### config.mk
export PLATFORM = asap7
export DESIGN_NAME = seq_tx_1010
export DESIGN_NICKNAME = d
export VERILOG_FILES = /design/src/rtl/seq_tx_1010.sv
export SDC_FILE = /design/constraint.sdc
export NUM_CORES = 1
export LEC_CHECK = 0
export ABC_AREA = 1
export ABC_CLOCK_PERIOD_IN_PS = 410
export BUFFER_PORTS_ARGS = -buffer_cell BUFx2_ASAP7_75t_R
export CAP_MARGIN = 20
export CORE_UTILIZATION = 28
export CORNER = BC
export CTS_BUF_LIST = BUFx2_ASAP7_75t_R BUFx4_ASAP7_75t_R BUFx8_ASAP7_75t_R
export CTS_CLUSTER_DIAMETER = 8
export DETAILED_ROUTE_END_ITERATION = 16
export GPL_ROUTABILITY_DRIVEN = 0
export GPL_TIMING_DRIVEN = 0
export PLACE_DENSITY_LB_ADDON = 0.2
export SYNTH_ARGS = -nofsm -noshare
export SYNTH_HDL_FRONTEND = slang
export SYNTH_SLANG_ARGS = --single-unit
### constraint.sdc
# times in ps, capacitances in fF
create_clock -name clk -period 410 [get_ports clk]
set_input_delay 0 -clock clk [delete_from_list [all_inputs] [get_ports clk]]
set_output_delay 0 -clock clk [all_outputs]
set_load 2 [all_outputs]
### src/rtl/seq_tx_1010.sv
// Serial frame transmitter: 1010 preamble, MSB-first payload, then GAP_CYCLES idle zeros.
// Optional even-parity bit after the payload when SEQ_TX_PARITY_EN is defined.
module seq_tx_1010 #(
    parameter int DATA_WIDTH = 8,
    parameter int GAP_CYCLES = 2
) (
    input  logic                  clk,
    input  logic                  reset,
    input  logic [DATA_WIDTH-1:0] tx_data,
    input  logic                  tx_valid,
    output logic                  tx_ready,
    output logic                  data_out,
    output logic                  frame_active,
    output logic                  frame_done
);
    // Handshake: a word transfers on a rising edge where tx_valid && tx_ready;
    // tx_ready is high only in IDLE, tx_data is sampled only on that edge.

    localparam int M1 = (DATA_WIDTH > 4) ? DATA_WIDTH : 4;
    localparam int M2 = (GAP_CYCLES > M1) ? GAP_CYCLES : M1;
    localparam int CW = $clog2(M2 + 1);
    localparam logic [CW-1:0] C_ONE  = CW'(1);
    localparam logic [CW-1:0] C_PRE  = CW'(3);
    localparam logic [CW-1:0] C_DATA = CW'(DATA_WIDTH - 1);
    localparam logic [CW-1:0] C_GAP  = CW'((GAP_CYCLES > 0) ? GAP_CYCLES - 1 : 0);

    typedef enum logic [2:0] {
        IDLE = 3'd0,
        PRE  = 3'd1,
        DATA = 3'd2,
        PAR  = 3'd3,
        GAP  = 3'd4
    } state_t;

    state_t                state, state_next;
    logic [CW-1:0]         cnt, cnt_next;
    logic [DATA_WIDTH-1:0] shift, shift_next;
    logic                  dout_next, fa_next, fd_next;
`ifdef SEQ_TX_PARITY_EN
    logic                  par_q, par_next;
    localparam bit HAS_PAR = 1'b1;
`else
    localparam bit HAS_PAR = 1'b0;
`endif

    assign tx_ready = (state == IDLE);

    // Outputs are computed for the state being entered and registered with it,
    // so data_out/frame_active/frame_done always line up with the current state.
    always_comb begin
        state_next = state;
        cnt_next   = cnt;
        shift_next = shift;
        dout_next  = 1'b0;
        fa_next    = 1'b0;
        fd_next    = 1'b0;
`ifdef SEQ_TX_PARITY_EN
        par_next   = par_q;
`endif
        case (state)
            IDLE: begin
                if (tx_valid) begin
                    state_next = PRE;
                    cnt_next   = C_PRE;
                    shift_next = tx_data;
`ifdef SEQ_TX_PARITY_EN
                    par_next   = ^tx_data;
`endif
                    dout_next  = 1'b1;
                    fa_next    = 1'b1;
                end
            end
            PRE: begin
                fa_next = 1'b1;
                if (cnt == '0) begin
                    state_next = DATA;
                    cnt_next   = C_DATA;
                    dout_next  = shift[DATA_WIDTH-1];
                    shift_next = shift << 1;
                    fd_next    = !HAS_PAR && (DATA_WIDTH == 1);
                end else begin
                    cnt_next  = cnt - C_ONE;
                    // Remaining preamble count 3,2,1 precedes bits 0,1,0.
                    dout_next = ~cnt[0];
                end
            end
            DATA: begin
                if (cnt == '0) begin
`ifdef SEQ_TX_PARITY_EN
                    state_next = PAR;
                    dout_next  = par_q;
                    fa_next    = 1'b1;
                    fd_next    = 1'b1;
`else
                    if (GAP_CYCLES != 0) begin
                        state_next = GAP;
                        cnt_next   = C_GAP;
                    end else begin
                        state_next = IDLE;
                    end
`endif
                end else begin
                    cnt_next   = cnt - C_ONE;
                    dout_next  = shift[DATA_WIDTH-1];
                    shift_next = shift << 1;
                    fa_next    = 1'b1;
                    fd_next    = !HAS_PAR && (cnt == C_ONE);
                end
            end
`ifdef SEQ_TX_PARITY_EN
            PAR: begin
                if (GAP_CYCLES != 0) begin
                    state_next = GAP;
                    cnt_next   = C_GAP;
                end else begin
                    state_next = IDLE;
                end
            end
`endif
            GAP: begin
                if (cnt == '0) state_next = IDLE;
                else           cnt_next   = cnt - C_ONE;
            end
            default: begin
                state_next = IDLE;
                cnt_next   = '0;
                shift_next = '0;
            end
        endcase
    end

    always_ff @(posedge clk) begin
        if (reset) begin
            state        <= IDLE;
            cnt          <= '0;
            shift        <= '0;
            data_out     <= 1'b0;
            frame_active <= 1'b0;
            frame_done   <= 1'b0;
`ifdef SEQ_TX_PARITY_EN
            par_q        <= 1'b0;
`endif
        end else begin
            state        <= state_next;
            cnt          <= cnt_next;
            shift        <= shift_next;
            data_out     <= dout_next;
            frame_active <= fa_next;
            frame_done   <= fd_next;
`ifdef SEQ_TX_PARITY_EN
            par_q        <= par_next;
`endif
        end
    end

endmodule

==> flow_summary_export.csv, run 1 <==
group,metric,value,unit
critical_path,worst_path_cell_trace,"NAND3x1 -> NOR2x1 -> NOR2x2 -> NAND2x2 -> BUFx12f -> AND2x4 -> NOR2x2",
yosys,yosysWarningCount,1,
cts,clkSinkCount,18,
timing,rsz_0062_raised_after_global_routing,"no",
floorplan,coreArea,59.2,um^2
cts,ctsHtreeMaxLevel,1,
final_layout,final_nets,180,
yosys,yosys.cell_count.top_type,"NAND2x1",
critical_path,crit_arrival,226,ps
floorplan,die_height,9.90,um
drt,route.detailed.vias_per_inst,5.11,
yosys,ys.flop_type,"DFFHQNx1",
critical_path,critical-path-top-delay-family,"simple AND/OR/NAND/NOR gates",
grt,global_route.usage.total,4.05,%
timing,period_share,48.7,%
critical_path,cp_num_buf_inv,1,
pwr,pwr_density_cell,12600,nW/um^2
final_layout,layout_overhead_on_the_synthesized_area,21.6,%
yosys,postSynthNetCount,151,
pwr,vdd_ir_drop_max,2.40,mV
timing,worst_slew_pin_slew,64.5,ps
yosys,cell_taking_the_most_area_after_synthesis,"DFFHQNx1",
timing,fmax,5010,MHz
placement,dp_hpwl,228,um
timing,finalHoldViolations,0,
yosys,ys_top_cells_by_count,"NAND2x1 (23), OAI21x1 (19), DFFHQNx1 (18)",
final_layout,n_antenna_cell,0,
cts,cts-buffers-inserted,3,
floorplan,initial_utilization,29.6,%
drt,drt_iter0_drc,7,
drt,drc_errors,0,
timing,final-setup-viol-count,0,
critical_path,max_stage_delay,62,ps
cts,tritoncts,"done",
drt,wl_m3,149,um
grt,grt_overflow,0,
yosys,post_synth_inst_count,140,
timing,hold_ws,2.05,ps
drt,m4_length,19,um
drt,drtPass1Iterations,2,
critical_path,endpoint_kind,"register",
yosys,ys_top_cells_by_area,"DFFHQNx1 (30%), OAI21x1 (13%), NAND2x1 (12%)",
cts,path_clk_slew,25,ps
grt,vias_in_the_first_global_route,1170,
drt,dr_total_vias,1144,
pwr,static-leakage-power,13.2,nW
timing,slew_margin_rel,79.8,%
drt,detail_route.wirelength,292,um
floorplan,boundaryPins,15,
run,drv.max_cap_violation_count,0,
yosys,synth.cell_area,17.5,um^2
floorplan,die_width,9.90,um
critical_path,cp_max_fo,10,
timing,final_max_slew_viol_count,0,
cts,cts_root_buffer,"BUFx2",
grt,grt_max_degree,11,
critical_path,worstSetupStartpointType,"register",
yosys,synthDistinctLibCells,23,
floorplan,die-area,98.1,um^2
timing,min_period,200,ps
cts,postCtsResizedCells,0,
grt,grt_first_pass_wirelength,510,um
yosys,average_cell_area_after_synthesis,0.125,um^2
drt,wirelength_m2,114,um
placement,port-buffer-count,13,
final_layout,share_of_cells_above_drive_strength_1,37.5,%
critical_path,critical_path.most_common_cell,"NOR2x2",
drt,ant_nets,0,
yosys,async_reset_ff_share,0,%
critical_path,required,437,ps
drt,route.detailed.wl_per_inst,1.30,um
cts,worst_skew_pair.late_latency,34,ps
yosys,synth.ff_latch_count,18,
min_path,worst_hold_path_type,"input pin to register",
yosys,synth_sequential_area_ratio,30.0,%
timing,finalClockSkew,2.19,ps
critical_path,criticalPathCategory,"register to register",
critical_path,slowest_cell_on_the_critical_path,"DFFHQNx1",
outcome,outcome,"finished, final reports clean",
yosys,yosys.area.top_type_share,30.0,%
floorplan,row_count,28,
cts,cts_buffer_depth,2,
timing,fin_setup_tns,0,ps
==> tightest hold or removal path: stages <==
cell and delay (ps):
BUFx2 14, NAND2x1 13, OA21x2 15, AOI21x1 7
==> state kept, by name, indices dropped and copies added, names as in the netlist <==
name / cells
cnt: 4
data_out: 1
frame_active: 1
frame_done: 1
shift: 8
state: 3
==> layout make-up <==
type / count / area, um^2
clock buffers: 4 / 0.394
inverters: 16 / 0.729
multi-input cells: 101 / 10.8
fillers: 292 / 37.9
well taps: 56 / 1.63
flip-flops and latches: 18 / 5.25
plain buffers: 5 / 0.700
repair buffers: 24 / 1.75
==> path summary, 6_finish.rpt <==
| check | start | end | slack (ps) | depth (start not counted) |
|---|---|---|---|---|
| min reg2reg | shift[6]$_SDFFE_PP0P_ | shift[7]$_SDFFE_PP0P_ | 50 | 3 |
| min | tx_valid | data_out$_SDFF_PP0_ | 2 | 4 |
| max reg2reg | state[2]$_SDFFE_PP0P_ | shift[5]$_SDFFE_PP0P_ | 210 | 7 |
| max | state[2]$_SDFFE_PP0P_ | shift[5]$_SDFFE_PP0P_ | 210 | 7 |
==> per-layer routing <==
metal | vias to the layer above | global-route usage (%) | share of wire, %
M7 | - | 0 | 0
M6 | 0 | 0 | 0
M5 | 0 | 1.51 | 3.1
M4 | 9 | 1.45 | 6.5
M3 | 30 | 8.44 | 51
M2 | 608 | 8.24 | 39
M1 | 497 | - | -
==> through the flow <==
step / worst slack [ps] / area, um^2 / utilization, % / cells / total power, mW
3_3_place_gp: 211 / 20.1 / 33.9 / 209 / 0.225
5_1_grt: 205 / 21.3 / 35.9 / 224 / 0.278
2_1_floorplan: 222 / 17.5 / - / 140 / 0.212
3_5_place_dp: 209 / 20.1 / 33.9 / 209 / 0.226
4_1_cts: 211 / 21.3 / 35.9 / 224 / 0.270
6_report: 210 / 21.3 / 35.9 / 224 / 0.268
==> logic make-up after synthesis <==
kind of cell             share of synthesized area (%)
adder cells (fa/ha/maj)                          0.750
AO/OA/AOI/OAI                                     21.4
buffers and inverters                             8.17
XOR/XNOR                                          1.83
AND/OR/NAND/NOR                                   37.8
flip-flops                                        30.0
==> placed cells by master, fill, tap and decap left out, drive strengths merged, types with 3 or more instances in the layout <==
cell,netlist,routed
OAI21,19,19
BUF,5,33
INV,16,16
OA21,3,3
DFFHQN,18,18
AND3,3,3
NOR2,19,19
NAND2,27,27
AOI21,9,9
AND2,11,11
==> timing repair <==
item | 4_1_cts | 5_1_grt
endpoints found under the hold margin | 16 | 0
hold buffers | 11 | 0
setup buffers | 0 | 0
==> power breakdown <==
group | internal [mW] | switching [mW] | leakage, nW
registers | 0.0845 | 0.0103 | 2.90
clock network | 0.0209 | 0.0222 | 0.283
logic | 0.0564 | 0.0738 | 9.99
total | 0.162 | 0.106 | 13.2
(Power assumes the default switching activity.)
==> inputs of run 2 (changes only) <==
ABC_CLOCK_PERIOD_IN_PS = 185   (was 410)
clock period = 185 ps   (was 410 ps; I/O delays follow)
==> run 2 against run 1 <==
Net effect:
- first-iteration DRC count grew 14%
- hold slack better by 0.24 ps
- total power grew 130%
- sequential cell count did not move
- non-clock buffer count increased by 15
- clock power up 79%
- critical endpoint is now shift[1]$_SDFFE_PP0P_
- cell area up 7.5%
- global-route usage is 0.060 points lower
- routed wire length rose by 1.4%
- largest power group unchanged
- core utilization increased by 2.7 points
- combinational power grew to 2.6 times the previous value
- largest cell class unchanged
==> flow_summary_export.csv, run 2 (synthesis results as in run 1) <==
group,metric,value,unit
pwr,switchingPower,0.246,mW
drt,wl_m3,142,um
cts,clkSinkCount,18,
pwr,static-leakage-power,14.8,nW
final_layout,layout_overhead_on_the_synthesized_area,30.7,%
pwr,combinationalPowerShare,54.4,%
timing,final_max_slew_viol_count,0,
grt,grt_first_pass_wirelength,502,um
grt,vias_in_the_first_global_route,1128,
critical_path,endpoint_kind,"register",
critical_path,critical-path-top-delay-family,"simple AND/OR/NAND/NOR gates",
drt,detail_route.wirelength,296,um
critical_path,worst_path_cell_trace,"NAND2x2 -> NOR2x2 -> BUFx3 -> AOI21x1 -> NAND2x2 -> BUFx3 -> AND2x2 -> NOR2x1",
floorplan,die_width,9.90,um
critical_path,criticalPathCategory,"register to register",
drt,drt_iter0_drc,8,
grt,grt_overflow,0,
timing,fmax,5590,MHz
timing,setup_ws_final,6.25,ps
critical_path,slowest_cell_on_the_critical_path,"DFFHQNx2",
floorplan,boundaryPins,15,
cts,ctsHtreeMaxLevel,1,
final_layout,largest_register_ff_count,8,
placement,detailedPlace.worstSlack,-8.81,ps
critical_path,crit_arrival,205,ps
critical_path,required,212,ps
final_layout,final_util,38.6,%
cts,worst_skew_pair.late_latency,34,ps
drt,drc_errors,0,
final_layout,final_cell_mix,"BUFx2 (30), NAND2x1 (23), OAI21x1 (19)",
critical_path,max_stage_delay,51,ps
final_layout,nFillCells,309,
drt,ant_nets,0,
drt,m4_length,17,um
timing,min_period,179,ps
final_layout,final_common_cell,"BUFx2",
final_layout,final_nets,195,
timing,finalClockSkew,3.18,ps
grt,grt_util_m4,1.41,%
pwr,p_int,0.380,mW
floorplan,initial_utilization,29.6,%
pwr,switching_part_of_the_total_power,39.2,%
drt,route.detailed.vias_per_inst,4.95,
grt,grt_util_m3,7.84,%
grt,most_crowded_layer_after_global_routing,"M2",
placement,port-buffer-count,13,
final_layout,share_of_cells_above_drive_strength_1,45.9,%
cts,path_clk_slew,25,ps
pwr,pwr_density_cell,27400,nW/um^2
drt,drtPass1Iterations,2,
timing,period_share,96.6,%
final_layout,largest-register,"shift",
min_path,worst_hold_path_type,"input pin to register",
critical_path,setup.worst_path.start,"cnt[1]$_SDFFE_PP0P_",
critical_path,rr_startpoint,"cnt[1]$_SDFFE_PP0P_",
critical_path,worstSetupStartpointType,"register",
floorplan,die-area,98.1,um^2
timing,worst_slew_pin_slew,59.9,ps
grt,grt_max_degree,11,
final_layout,post_layout_nonfiller_instances,239,
floorplan,row_count,28,
timing,fin_setup_tns,0,ps
drt,dr_total_vias,1184,
run,drv.max_cap_violation_count,0,
cts,cts-buffers-inserted,3,
placement,dp.cells,209,
floorplan,die_height,9.90,um
timing,slew_margin_rel,81.3,%
pwr,vdd_ir_drop_max,4.32,mV
placement,dp_hpwl,224,um
critical_path,cp_max_fo,7,
floorplan,coreArea,59.2,um^2
min_path,min_from,"tx_data[0]",
timing,finalHoldViolations,0,
pwr,power.clock.fraction,12.3,%
final_layout,n_antenna_cell,0,
cts,tritoncts,"done",
pwr,share_seq_of_total_power,33.3,%
outcome,outcome,"finished, final reports clean",
cts,cts_buffer_depth,2,
grt,global_route.usage.total,3.99,%
cts,cts_root_buffer,"BUFx2",
drt,wirelength_m2,126,um
critical_path,cp_num_buf_inv,2,
grt,m2_usage,8.70,%
drt,route.detailed.wl_per_inst,1.24,um
timing,final-setup-viol-count,0,
final_layout,reg_top3,"shift (8), cnt (4), state (3)",
[run 2: cell types whose count changed in the layout (fill, tap and decap cells not counted), sizes merged]
cell  delta
BUF     +15
[run 2: per-stage QoR]
step | total power, mW | hold slack, ps | area, um^2
after global placement | 0.499 | 17.1 | 20.1
after floorplan | 0.470 | 14.5 | 17.5
final | 0.626 | 2.29 | 22.9
after CTS | 0.586 | 1.29 | 21.5
after global routing | 0.649 | 1.12 | 22.9
after detailed placement | 0.502 | 17.4 | 20.1
[run 2: final timing paths]
check / end / slack [ps] / depth (start not counted)
setup / recovery: shift[1]$_SDFFE_PP0P_ / 6 / 8
hold / removal: shift[0]$_SDFFE_PP0P_ / 2 / 5
setup reg to reg: shift[1]$_SDFFE_PP0P_ / 6 / 8
hold reg to reg: shift[7]$_SDFFE_PP0P_ / 50 / 3
[run 2: layout make-up]
| cell class | count | area (um^2) | share of cell area (%) |
|---|---|---|---|
| buffer | 5 | 0.700 | 3.06 |
| clock buffer | 4 | 0.292 | 1.28 |
| inverter | 16 | 0.729 | 3.19 |
| multi-input combinational | 101 | 11.1 | 48.4 |
| sequential | 18 | 5.29 | 23.2 |
| tap | 56 | 1.63 | 7.14 |
| timing repair buffer | 39 | 3.15 | 13.8 |
[run 2: repair_timing]
| action | 4_1_cts | 5_1_grt |
|---|---|---|
| resized for setup | 2 | 4 |
| pin swaps | 1 | 3 |
| hold buffers | 11 | 0 |
| gates cloned | 0 | 1 |
| endpoints found under the hold margin | 16 | 0 |
| setup buffers | 3 | 11 |
| endpoints found under the setup margin | 8 | 8 |
[run 2: worst register-to-register path: cells and delay by family (launching register included)]
kind / cells / stage delay (ps)
and+or+nand+nor: 5 / 72
DFF: 1 / 51
buffers and inverters: 2 / 37
AOI/OAI and AO/OA: 1 / 12
[run 2: power by group through the flow]
stage	logic, mW	clock network [mW]	registers [mW]
after floorplan	0.256	0	0.214
after global routing	0.355	0.0834	0.210
after CTS	0.294	0.0807	0.211
after global placement	0.283	0	0.216
final	0.340	0.0771	0.209
after detailed placement	0.285	0	0.216
[run 2: routing by layer]
layer  share of wire, %  vias to the layer above
M5                  3.4                        0
M7                    0                        -
M4                  5.7                        9
M6                    0                        0
M1                    -                      527
M2                   43                      610
M3                   48                       38
